$ cat src/rtl/ws2812_pkg.sv
// ws2812_pkg: shared state encoding and timing constants for the WS2812 frame controller
package ws2812_pkg;

    localparam int BITS_PER_PIXEL      = 24;
    localparam int PHASES_PER_BIT      = 3;
    localparam int SLOT_CYCLES_DEFAULT = BITS_PER_PIXEL * PHASES_PER_BIT;

    typedef enum logic [2:0] {
        IDLE,
        FETCH,
        SEND,
        DRAIN,
        GAP
    } state_t;

endpackage

$ cat src/rtl/ws2812_scale.sv
// ws2812_scale: scales one colour channel by (brightness+1)/256, truncated
module ws2812_scale (
    input  logic [7:0] c,
    input  logic [7:0] brightness,
    output logic [7:0] out
);

    // 16-bit product; the top byte is the scaled channel, so 255 is identity and 0 blanks
    always_comb out = 8'(({8'd0, c} * ({8'd0, brightness} + 16'd1)) >> 8);

endmodule

$ cat src/rtl/ws2812_frame_ctrl.sv
// ws2812_frame_ctrl: fetches, scales and hands pixels to a WS2812 bit driver, one slot per pixel
module ws2812_frame_ctrl
    import ws2812_pkg::*;
#(
    parameter int GAP_CYCLES  = 8,
    parameter int SLOT_CYCLES = SLOT_CYCLES_DEFAULT
) (
    input  logic        clk_400k,
    input  logic        rst_n,
    input  logic        frame_req,
    input  logic [7:0]  num_leds,
    input  logic [7:0]  brightness,
    output logic [7:0]  pix_addr,
    output logic        pix_rd,
    input  logic [23:0] pix_data,
    output logic        drv_start,
    output logic        drv_has_next,
    output logic [7:0]  drv_r,
    output logic [7:0]  drv_g,
    output logic [7:0]  drv_b,
    input  logic        drv_busy,
    output logic        frame_busy,
    output logic        frame_done
);

    // pix_rd is registered one count early so it is visible at SLOT_CYCLES-3
    localparam logic [7:0] RD_AT   = 8'(SLOT_CYCLES - 4);
    localparam logic [7:0] CAP_AT  = 8'(SLOT_CYCLES - 2);
    localparam logic [7:0] END_AT  = 8'(SLOT_CYCLES - 1);
    localparam logic [7:0] DONE_AT = 8'(GAP_CYCLES - 2);
    localparam logic [7:0] GAP_END = 8'(GAP_CYCLES - 1);

    state_t      state, state_n;
    logic [7:0]  cnt, cnt_n, idx, idx_n, n_q, n_n, br_q, br_n, addr_n;
    logic [23:0] hold_q, hold_n, col_q, col_n, scaled;
    logic        first_q, first_n, rd_n, start_n, next_n, busy_n, done_n, more;

    ws2812_scale u_scale_r (.c(pix_data[23:16]), .brightness(br_q), .out(scaled[23:16]));
    ws2812_scale u_scale_g (.c(pix_data[15:8]),  .brightness(br_q), .out(scaled[15:8]));
    ws2812_scale u_scale_b (.c(pix_data[7:0]),   .brightness(br_q), .out(scaled[7:0]));

    // the first pixel of a frame arrives in its own drv_start cycle, so it bypasses col_q once
    assign {drv_r, drv_g, drv_b} = first_q ? scaled : col_q;
    assign more = (idx + 8'd1) < n_q;

    // next-state and next-output decode
    always_comb begin
        state_n = state;
        cnt_n   = cnt;
        idx_n   = idx;
        n_n     = n_q;
        br_n    = br_q;
        hold_n  = hold_q;
        col_n   = col_q;
        first_n = 1'b0;
        addr_n  = pix_addr;
        rd_n    = 1'b0;
        start_n = 1'b0;
        next_n  = drv_has_next;
        busy_n  = frame_busy;
        done_n  = 1'b0;
        case (state)
            IDLE: begin
                busy_n = 1'b0;
                if (frame_req && !drv_busy && !frame_busy) begin
                    n_n    = num_leds;
                    br_n   = brightness;
                    busy_n = 1'b1;
                    done_n = num_leds == 8'd0;
                    if (num_leds != 8'd0) begin
                        state_n = FETCH;
                        rd_n    = 1'b1;
                        addr_n  = 8'd0;
                    end
                end
            end
            FETCH: begin
                state_n = SEND;
                cnt_n   = 8'd0;
                idx_n   = 8'd0;
                start_n = 1'b1;
                next_n  = 1'b0;
                first_n = 1'b1;
            end
            SEND: begin
                cnt_n = cnt + 8'd1;
                if (first_q) col_n = scaled;
                if (cnt == RD_AT && more) begin
                    rd_n   = 1'b1;
                    addr_n = idx + 8'd1;
                end
                if (cnt == CAP_AT) hold_n = scaled;
                if (cnt == END_AT) begin
                    cnt_n = 8'd0;
                    if (more) begin
                        col_n   = hold_q;
                        start_n = 1'b1;
                        next_n  = 1'b1;
                        idx_n   = idx + 8'd1;
                    end else begin
                        state_n = DRAIN;
                    end
                end
            end
            DRAIN: begin
                if (cnt < 8'd2) begin
                    cnt_n = cnt + 8'd1;
                end else if (!drv_busy) begin
                    state_n = GAP;
                    cnt_n   = 8'd0;
                end
            end
            GAP: begin
                cnt_n  = cnt + 8'd1;
                done_n = cnt == DONE_AT;
                if (cnt == GAP_END) begin
                    state_n = IDLE;
                    cnt_n   = 8'd0;
                    busy_n  = 1'b0;
                end
            end
            default: state_n = IDLE;
        endcase
    end

    // state and registered outputs; reset clears everything the driver can see
    always_ff @(posedge clk_400k or negedge rst_n) begin
        if (!rst_n) begin
            state        <= IDLE;
            cnt          <= 8'd0;
            idx          <= 8'd0;
            n_q          <= 8'd0;
            br_q         <= 8'd0;
            hold_q       <= 24'd0;
            col_q        <= 24'd0;
            first_q      <= 1'b0;
            pix_addr     <= 8'd0;
            pix_rd       <= 1'b0;
            drv_start    <= 1'b0;
            drv_has_next <= 1'b0;
            frame_busy   <= 1'b0;
            frame_done   <= 1'b0;
        end else begin
            state        <= state_n;
            cnt          <= cnt_n;
            idx          <= idx_n;
            n_q          <= n_n;
            br_q         <= br_n;
            hold_q       <= hold_n;
            col_q        <= col_n;
            first_q      <= first_n;
            pix_addr     <= addr_n;
            pix_rd       <= rd_n;
            drv_start    <= start_n;
            drv_has_next <= next_n;
            frame_busy   <= busy_n;
            frame_done   <= done_n;
        end
    end

endmodule

$ cat config.mk
export PLATFORM = asap7
export DESIGN_NAME = ws2812_frame_ctrl
export DESIGN_NICKNAME = d
export VERILOG_FILES = /design/src/rtl/ws2812_pkg.sv /design/src/rtl/ws2812_scale.sv /design/src/rtl/ws2812_frame_ctrl.sv
export SDC_FILE = /design/constraint.sdc
export NUM_CORES = 1
export LEC_CHECK = 0
export BUFFER_PORTS_ARGS = -buffer_cell BUFx4_ASAP7_75t_R
export CAP_MARGIN = 20
export CELL_PAD_IN_SITES_DETAIL_PLACEMENT = 1
export CELL_PAD_IN_SITES_GLOBAL_PLACEMENT = 2
export CORE_MARGIN = 2.5
export CORE_UTILIZATION = 37
export CORNER = BC
export DETAILED_ROUTE_END_ITERATION = 7
export PLACE_DENSITY = 0.81
export RECOVER_POWER = 100
export SLEW_MARGIN = 20
export SYNTH_ARGS = -nofsm -noshare
export SYNTH_HDL_FRONTEND = slang
export SYNTH_HIERARCHICAL = 1
export SYNTH_MINIMUM_KEEP_SIZE = 0
export SYNTH_SLANG_ARGS = --single-unit
$ cat constraint.sdc
# times in ps, capacitances in fF
create_clock -name clk_400k -period 690 [get_ports clk_400k]
set_input_delay 69 -clock clk_400k [delete_from_list [all_inputs] [get_ports clk_400k]]
set_output_delay 69 -clock clk_400k [all_outputs]
set_load 0.5 [all_outputs]
Yosys cells after proc, flatten, opt, wreduce, memory -nomap -nowiden
Cells that the tools add are included.
{ "word_totals": {"memories": 0, "mem_bits_ro": 0, "mem_bits_rw": 0, "in_bits": 44, "latch_bits": 0, "register_bits": 97} }
{ "classes": {"n_mux": 39, "n_bitwise": 0, "multipliers": 3, "n_lt_le_gt_ge": 2, "n_shift": 0, "n_eq_ne": 19, "addsub": 3, "reduce_logical": 19, "n_div": 0} }
{ "op_table": {"columns": ["cell", "count"], "rows": [
  ["2-to-1 mux 24 bit", 3],
  ["2-to-1 mux 8 bit", 9],
  ["multiplier 8 x 16 -> 16 bit", 3],
  ["case mux 8 bit (2 select lines)", 2],
  ["case mux 8 bit (4 select lines)", 1],
  ["equality test 8 x 7 -> 1 bit, second input constant", 3],
  ["2-to-1 mux 3 bit", 7],
  ["inequality test 2 bit, second input constant", 9],
  ["adder 8 x 1 -> 8 bit, second input constant", 2],
  ["equality test 8 x 3 -> 1 bit, second input constant", 2],
  ["case mux 3 bit (5 select lines)", 1],
  ["2-to-1 mux 1 bit", 11],
  ["case mux 1 bit (2 select lines)", 5],
  ["adder 8 x 1 -> 9 bit, second input constant", 1],
  ["zero test 8 bit", 1],
  ["< comparator 8 x 2 -> 1 bit, second input constant", 1],
  ["< comparator 8 bit", 1],
  ["AND reduction 2 bit", 4],
  ["nonzero test 8 bit", 1],
  ["AND reduction 7 bit", 1],
  ["equality test 3 x 2 -> 1 bit, second input constant", 2],
  ["nonzero test 2 bit", 3],
  ["AND reduction 4 bit", 1],
  ["nonzero test 4 bit", 1],
  ["other kinds (7)", 10]
]} }

Logic depth before layout (Yosys ltp)
Gate-level depths: netlist of run 1.
{ "depth": {"word_depth": 5, "ltp_mapped": 27, "ltp_nobuf": 24} }

Hierarchy
Netlist of run 1, hierarchy kept.
{ "by_module_without_submodules": {"columns": ["mod", "n_inst", "cells_each", "seq_area_each_um2", "area_each_um2"], "rows": [
  ["ws2812_frame_ctrl", 1, 576, 36.771, 80.350],
  ["ws2812_scale at u_scale_b ...", 2, 347, 0.000, 37.689],
  ["ws2812_scale at u_scale_r", 1, 368, 0.000, 39.453]
]} }

Worst setup path before layout of run 1
No wires, ideal clock.
{ "synth_timing": {"path_kind": "register -> output", "start": "register br_q[2]", "end": "output drv_g[6]", "path_stages_with_launch": 24, "required_ps": 621.0, "arrival_time_ps": 613.8, "setup_slack_ps": 7.2, "cell_sequence": "DFFASRHQNx1 INVx1 AND5x2 AND3x1 BUFx6f XNOR2x2 AND2x2 FAx1 INVx1 FAx1 INVx1 FAx1 INVx1 FAx1 OR2x2 MAJx2 OA211x2 OAI21x1 OA211x2 OR4x2 OR4x1 AND5x1 NAND2x1 OAI21x1"} }
{ "synth_between": {"elab_chain_cells": 3} }
{ "synth_rtl": {"columns": ["item", "line", "text"], "rows": [
  ["from (decl)", "ws2812_frame_ctrl.sv:34", "logic [7:0] cnt, cnt_n, idx, idx_n, n_q, n_n, br_q, br_n, addr_n;"],
  ["from (signal assigned)", "ws2812_frame_ctrl.sv:148", "br_q <= br_n;"],
  ["adder 8 x 1 -> 9 bit", "ws2812_scale.sv:9", "always_comb out = 8'(({8'd0, c} * ({8'd0, brightness} + 16'd1)) >> 8);"],
  ["multiplier 8 x 16 -> 16 bit", "ws2812_scale.sv:9", null],
  ["named net scaled[14]", "ws2812_frame_ctrl.sv:35", "logic [23:0] hold_q, hold_n, col_q, col_n, scaled;"],
  ["2-to-1 mux 24 bit", "ws2812_frame_ctrl.sv:43", "assign {drv_r, drv_g, drv_b} = first_q ? scaled : col_q;"],
  ["to (decl)", "ws2812_frame_ctrl.sv:19", "output logic [7:0] drv_g,"]
]} }
The timed path passes the listed nets, and every way through them passes these cells.

Worst setup path in the final report of run 1
{ "layout_timing": {"start": "register br_q[0]", "end": "output drv_r[6]"} }
{ "layout_between": {"elab_chain_cells": 3} }
{ "layout_rtl": {"columns": ["item", "line", "text"], "rows": [
  ["adder 8 x 1 -> 9 bit", "ws2812_scale.sv:9", null],
  ["multiplier 8 x 16 -> 16 bit", "ws2812_scale.sv:9", null],
  ["named net scaled[22]", "ws2812_frame_ctrl.sv:35", null],
  ["2-to-1 mux 24 bit", "ws2812_frame_ctrl.sv:43", null],
  ["to (decl)", "ws2812_frame_ctrl.sv:18", "output logic [7:0] drv_r,"]
]} }
The timed path passes the listed nets, and every way through them passes these cells.

==> results.json, run 1 <==
{
  "outcome": "finished, violations left",
  "violations": "negative setup slack",
  "critPathSlowestCell": "DFFASRHQNx1",
  "clockBufferDepth": 2,
  "post_drt_wl_per_cell_um": 2.24,
  "yosys-top-cells-area": "DFFASRHQNx1 19%, FAx1 9.1%, AND2x2 7.7%, XNOR2x2 5.4%, AO21x1 5.0%",
  "relSlewSlack": 0.234,
  "area_delta_synth_final_pct": 12.8,
  "synthAdderAreaFrac": 0.110,
  "drc": 0,
  "num_io_pins": 81,
  "hp-class": "input pin to asynchronous set/reset pin",
  "drt_iter0_drc": 407,
  "synth_simple_gate_area_share": 0.292,
  "cts-root-buf": "BUFx8",
  "synth_cell_types": 51,
  "dpl_cell_area_sq_um": 209,
  "start_util": 0.376,
  "min_period_ps": 713,
  "dp.final_hpwl_um": 3460,
  "syn_area_per_cell_sq_um": 0.119,
  "multi_input_area_sq_um": 141,
  "crit_path_start_kind": "flip-flop",
  "row_count": 84,
  "reg2reg_from": "br_q[1]",
  "clkLatencyLatePin_ps": 45,
  "drtAntennaViolNets": 0,
  "ys_ff_latch": 97,
  "vias_per_cell": 7.34,
  "nFillCells": 3406,
  "die_w_um": 28.0,
  "hold_viol": 0,
  "worstPathMaxFanout": 7,
  "htreeDepth": 3,
  "wirelength_um": 4530,
  "cpPeakStageDelay_ps": 46,
  "synthTopCellsByCount": "212 x INVx1, 171 x AND2x2, 112 x AO21x1",
  "cp_num_buf_inv": 8,
  "synth_top_cell_by_area": "DFFASRHQNx1",
  "skew_ps": 4.04,
  "io_buffer_count": 80,
  "drive_gt1_frac": 0.402,
  "grt_overflow": 0,
  "grt_pass1_wl_um": 7290,
  "period_share": 1.03,
  "seq_area_frac_synth": 0.188,
  "drt-pass1-iter-count": 5,
  "cts_hold_buf": 0,
  "slew_viol_final": 0,
  "worstSetupPathType": "flip-flop to output pin",
  "ys.flop_type": "DFFASRHQNx1",
  "cts_buffers": 9,
  "synth_most_common_cell": "INVx1",
  "clkTransAtPathRegs_ps": 16,
  "clock-sinks": 97,
  "netlist_area_sq_um": 195,
  "max_cap_viol_count": 0,
  "tightest_slew_ps": 245,
  "cp_top_family": "simple AND/OR/NAND/NOR gates",
  "synth.top_cell.area_share": 0.188,
  "die_h_um": 28.0,
  "synthArstFlopShare": 1.00,
  "yosysWarnings": 35,
  "cp-startpoint": "br_q[0]",
  "utilization": 0.424,
  "cts_tree": "built",
  "dieArea_sq_um": 782,
  "netlist_instances": 1638,
  "synth_comb_area_leader": "simple AND/OR/NAND/NOR gates",
  "grt_pass1_vias": 14022,
  "stdcell_area_sq_um": 220,
  "seq_area_sq_um": 36.8,
  "final.setup.worst_slack_ps": -22.9,
  "fin_nets": 1981,
  "required_ps": 621,
  "grt.total_usage": 0.0689,
  "arrival_ps": 644,
  "end_kind": "output pin",
  "finalSetupViolations": 9,
  "place_congestion": 0.567,
  "synth_xor_area_frac": 0.0962,
  "rsz0062_at_grt": "true",
  "coreArea_sq_um": 519,
  "synth_compound_gate_area_share": 0.220,
  "grt_max_degree": 98,
  "n_antenna_cell": 0,
  "vias": 14841,
  "fmax_ghz": 1.40
}
## layout make-up
cell class | count | share of cell area
Clock buffer | 10 | 0.00748
Clock inverter | 6 | 0.00470
Inverter | 213 | 0.0430
Multi-Input combinational cell | 1222 | 0.640
Sequential cell | 97 | 0.167
Tap cell | 168 | 0.0223
Tie cell | 97 | 0.0193
Timing Repair Buffer | 210 | 0.0958
## flip-flops by register name, indices dropped and copies added, names as in the netlist, 3 cells and up
name	count
col_q	24
br_q	8
hold_q	24
pix_addr	8
cnt	8
state	3
idx	8
n_q	8
## cells by family after synthesis
group,Yosys count
AO/OA/AOI/OAI,374
XOR/XNOR,116
adder cells (fa/ha/maj),116
buffers and inverters,318
flip-flops,97
other,1
AND/OR/NAND/NOR,616
## cells in the final DEF (no fill, tap or decap), drive strengths merged, types with 3 or more instances in the layout
cell | netlist | layout
AO222 | 3 | 3
INV | 213 | 217
AO221 | 19 | 19
AO33 | 3 | 3
AND3 | 51 | 51
OA31 | 5 | 5
OR4 | 44 | 44
FA | 87 | 87
BUF | 105 | 220
AO21 | 112 | 112
OA22 | 5 | 5
OA211 | 58 | 58
AOI21 | 11 | 11
OA21 | 38 | 38
OAI22 | 10 | 10
AOI22 | 7 | 7
OR3 | 51 | 51
XNOR2 | 77 | 77
NAND2 | 110 | 110
AND4 | 15 | 15
OAI21 | 56 | 56
AO22 | 13 | 13
AND2 | 174 | 174
NOR2 | 76 | 76
NAND3 | 3 | 3
MAJ | 29 | 29
TIEHI | 1 | 97
OR2 | 69 | 69
XOR2 | 39 | 39
AOI221 | 3 | 3
DFFASRHQN | 97 | 97
AO32 | 21 | 21
NOR3 | 5 | 5
AND5 | 8 | 8
OR5 | 10 | 10
AOI211 | 5 | 5
## final timing paths
path	cells past startpoint	end	slack (ps)
worst min-delay path	1	col_q[2]	18
worst max register to register	27	col_q[14]	59
worst max-delay path	26	drv_r[6]	-23
max in group asynchronous	3	br_q[7]	476
worst min register to register	1	drv_has_next	40
min in group clk_400k	1	drv_has_next	40
## metrics by stage
stage	instances	TNS [ps]	setup WS, ps	hold slack [ps]
after floorplan	1734	0	7.17	37.1
after global placement	1938	0	6.09	38.7
after detailed placement	1938	-13.1	-4.81	39.7
after CTS	1998	-163	-25.9	37.9
after global routing	2023	-457	-48.2	14.7
final	2023	-154	-22.9	17.6
## routing by layer
layer	up-vias	GRT usage	routed length, um	share of wire
M5	0	0.0102	72	0.016
M1	5635	-	-	-
M4	59	0.0152	274	0.061
M3	551	0.141	2280	0.50
M7	-	0	0	0
M6	0	0	0	0
M2	8596	0.165	1900	0.42
## timing repair
| item | 4_1_cts | 5_1_grt |
|---|---|---|
| pin swaps | 60 | 47 |
| gates resized for setup | 36 | 11 |
| setup endpoints to repair | 14 | 15 |
| setup buffers | 45 | 21 |
Power of run 1 is left out: the tool's default activity adds up to more than one toggle a clock period on the data nets, which glitch-free logic cannot reach.
==> inputs of run 2 (changes only) <==
- ABC_AREA: not set -> 1
==> results.json, run 2 <==
{
  "cts_hold_buf": 0,
  "dp.final_hpwl_um": 3550,
  "post-place-ws_ps": 40.2,
  "skew_ps": 4.53,
  "end_kind": "output pin",
  "fmax_ghz": 1.50,
  "r2r_cells": 24,
  "layout_commonest_cell": "INVx1",
  "vias": 13545,
  "post_drt_wl_per_cell_um": 2.29,
  "synthTopCellsByCount": "283 x INVx1, 150 x NAND2x1, 135 x NOR2x1",
  "hp-start": "num_leds[2]",
  "grt_pass1_wl_um": 7020,
  "required_ps": 621,
  "drc": 0,
  "cp_top_family": "adder cells",
  "syn_area_per_cell_sq_um": 0.117,
  "cts_tree": "built",
  "drt-pass1-iter-count": 3,
  "reg.largest.list": "col_q (24), hold_q (24)",
  "place_congestion": 0.556,
  "seq_area_frac_synth": 0.196,
  "row_count": 82,
  "grt.total_usage": 0.0706,
  "worstSetupPathType": "flip-flop to output pin",
  "clockBufferDepth": 2,
  "crit_path_start_kind": "flip-flop",
  "synthArstFlopShare": 1.00,
  "start_util": 0.378,
  "fin_nets": 1897,
  "rr_endpoint": "col_q[22]",
  "n_antenna_cell": 0,
  "ys_ff_latch": 97,
  "dieArea_sq_um": 759,
  "relSlewSlack": 0.381,
  "tightest_slew_ps": 198,
  "cp_cell_sequence": "INVx2 -> BUFx3 -> NAND2x1 -> OR4x2 -> NOR2x2 -> XOR2x2 -> AND2x2 -> FAx1 -> INVx1 -> FAx1 -> INVx1 -> FAx1 -> INVx1 -> FAx1 -> XOR2x2 -> AND3x1 -> AO221x1 -> AOI21x1 -> OAI21x1 -> AOI21x1 -> XOR2x1 -> OA21x2 -> BUFx4",
  "hp-class": "input pin to flip-flop",
  "htreeDepth": 3,
  "finalSetupViolations": 0,
  "r2r_slack_ps": 124,
  "io_buffer_count": 80,
  "min_delay_worst_endpoint": "n_q[2]",
  "area_delta_synth_final_pct": 9.90,
  "layout_common_cells": "277 x INVx1, 149 x NAND2x1, 136 x NOR2x1",
  "yosysWarnings": 35,
  "cts_buffers": 9,
  "reg2reg_from": "br_q[0]",
  "worstPathMaxFanout": 6,
  "hold_path_depth": 2,
  "arrival_ps": 598,
  "cpPeakStageDelay_ps": 48,
  "grt_overflow": 0,
  "nFillCells": 3237,
  "outcome": "finished, final reports clean",
  "final.setup.worst_slack_ps": 22.8,
  "clkTransAtPathRegs_ps": 18,
  "cp_num_buf_inv": 6,
  "period_share": 0.967,
  "drt_iter0_drc": 206,
  "synth.top_cell.area_share": 0.196,
  "cp_common_cell": "FAx1",
  "synth_top_cell_by_area": "DFFASRHQNx1",
  "grt_max_degree": 98,
  "netlist_instances": 1605,
  "clock-sinks": 97,
  "critPathSlowestCell": "FAx1",
  "wirelength_um": 4430,
  "drtAntennaViolNets": 0,
  "ys.flop_type": "DFFASRHQNx1",
  "max_cap_viol_count": 0,
  "synth_most_common_cell": "INVx1",
  "die_h_um": 27.5,
  "drive_gt1_frac": 0.255,
  "vias_per_cell": 7.00,
  "grt_pass1_vias": 13091,
  "synth_cell_types": 46,
  "netlist_area_sq_um": 188,
  "die_w_um": 27.5,
  "min_period_ps": 667,
  "slew_viol_final": 0,
  "clkLatencyLatePin_ps": 46,
  "num_io_pins": 81,
  "yosys-top-cells-area": "DFFASRHQNx1 20%, FAx1 9.4%, OAI21x1 7.8%, XOR2x2 7.1%, NAND2x1 7.0%",
  "coreArea_sq_um": 497,
  "cts-root-buf": "BUFx8",
  "hold_viol": 0
}
==> run 2: cell count changes after synthesis, sizes merged, moves of 50 or more <==
cell / previous run / this run
AND2: 174 / 103
AOI21: 11 / 84
INV: 213 / 288
NAND2: 110 / 160
NOR2: 76 / 167
OA211: 58 / 3
OAI21: 56 / 126
OR2: 69 / 11
XNOR2: 77 / 16
==> run 2: timing repair <==
action                                  4_1_cts  5_1_grt
setup buffers                                 3       23
pin swaps                                     3       20
resized for setup                             1       11
endpoints found under the setup margin        5       11
==> run 2: per-layer routing <==
metal,up-vias,track usage,routed length [um]
M1,5111,-,-
M2,7916,0.168,1840
M3,457,0.147,2250
M4,61,0.0100,233
M5,0,0.0146,99
M6,0,0,0
M7,-,0,0
==> run 2: area by class of cell <==
type                       instances  area [sq um]  share of cell area
tap                              164          4.78              0.0231
clock inverter                     6          1.52             0.00734
inverter                         288          12.9              0.0623
multi-input combinational       1156           133               0.645
sequential                        97          36.8               0.178
tie                               97          4.24              0.0205
timing repair buffer             117          11.5              0.0557
clock buffer                      10          1.65             0.00797
==> run 2: how the worst max path moves through the flow <==
stage                        from        to  slack [ps]  cells past startpoint
after CTS                 br_q[1]  drv_b[6]           3                     21
after global routing      br_q[2]  drv_b[6]          -4                     23
final                     br_q[2]  drv_b[6]          23                     23
after global placement    br_q[0]  drv_r[6]          49                     23
after detailed placement  br_q[0]  drv_r[6]          40                     23
after floorplan           br_q[2]  drv_r[6]          89                     21
==> run 2: logic make-up (layout without fill, tap and decap cells) <==
logic type,count (synthesis),in the layout,synth area share
flip-flops,97,97,0.196
AO/OA/AOI/OAI,384,384,0.224
other,1,97,0.000233
adder cells (fa/ha/maj),89,89,0.0958
XOR/XNOR,103,103,0.0882
buffers and inverters,351,421,0.0967
AND/OR/NAND/NOR,580,580,0.300
==> run 2: stage by stage <==
step | TNS [ps] | util | hold WS, ps | std cells | area (sq um)
finish | 0 | 0.415 | 40.4 | 1935 | 207
global route | -4.17 | 0.415 | 38.3 | 1935 | 207
detailed placement | 0 | 0.404 | 42.5 | 1892 | 201
floorplan | 0 | - | 39.2 | 1701 | 192
global placement | 0 | 0.404 | 41.5 | 1892 | 201
CTS | 0 | 0.410 | 38.5 | 1911 | 204
Power of run 2 is left out for the same reason.
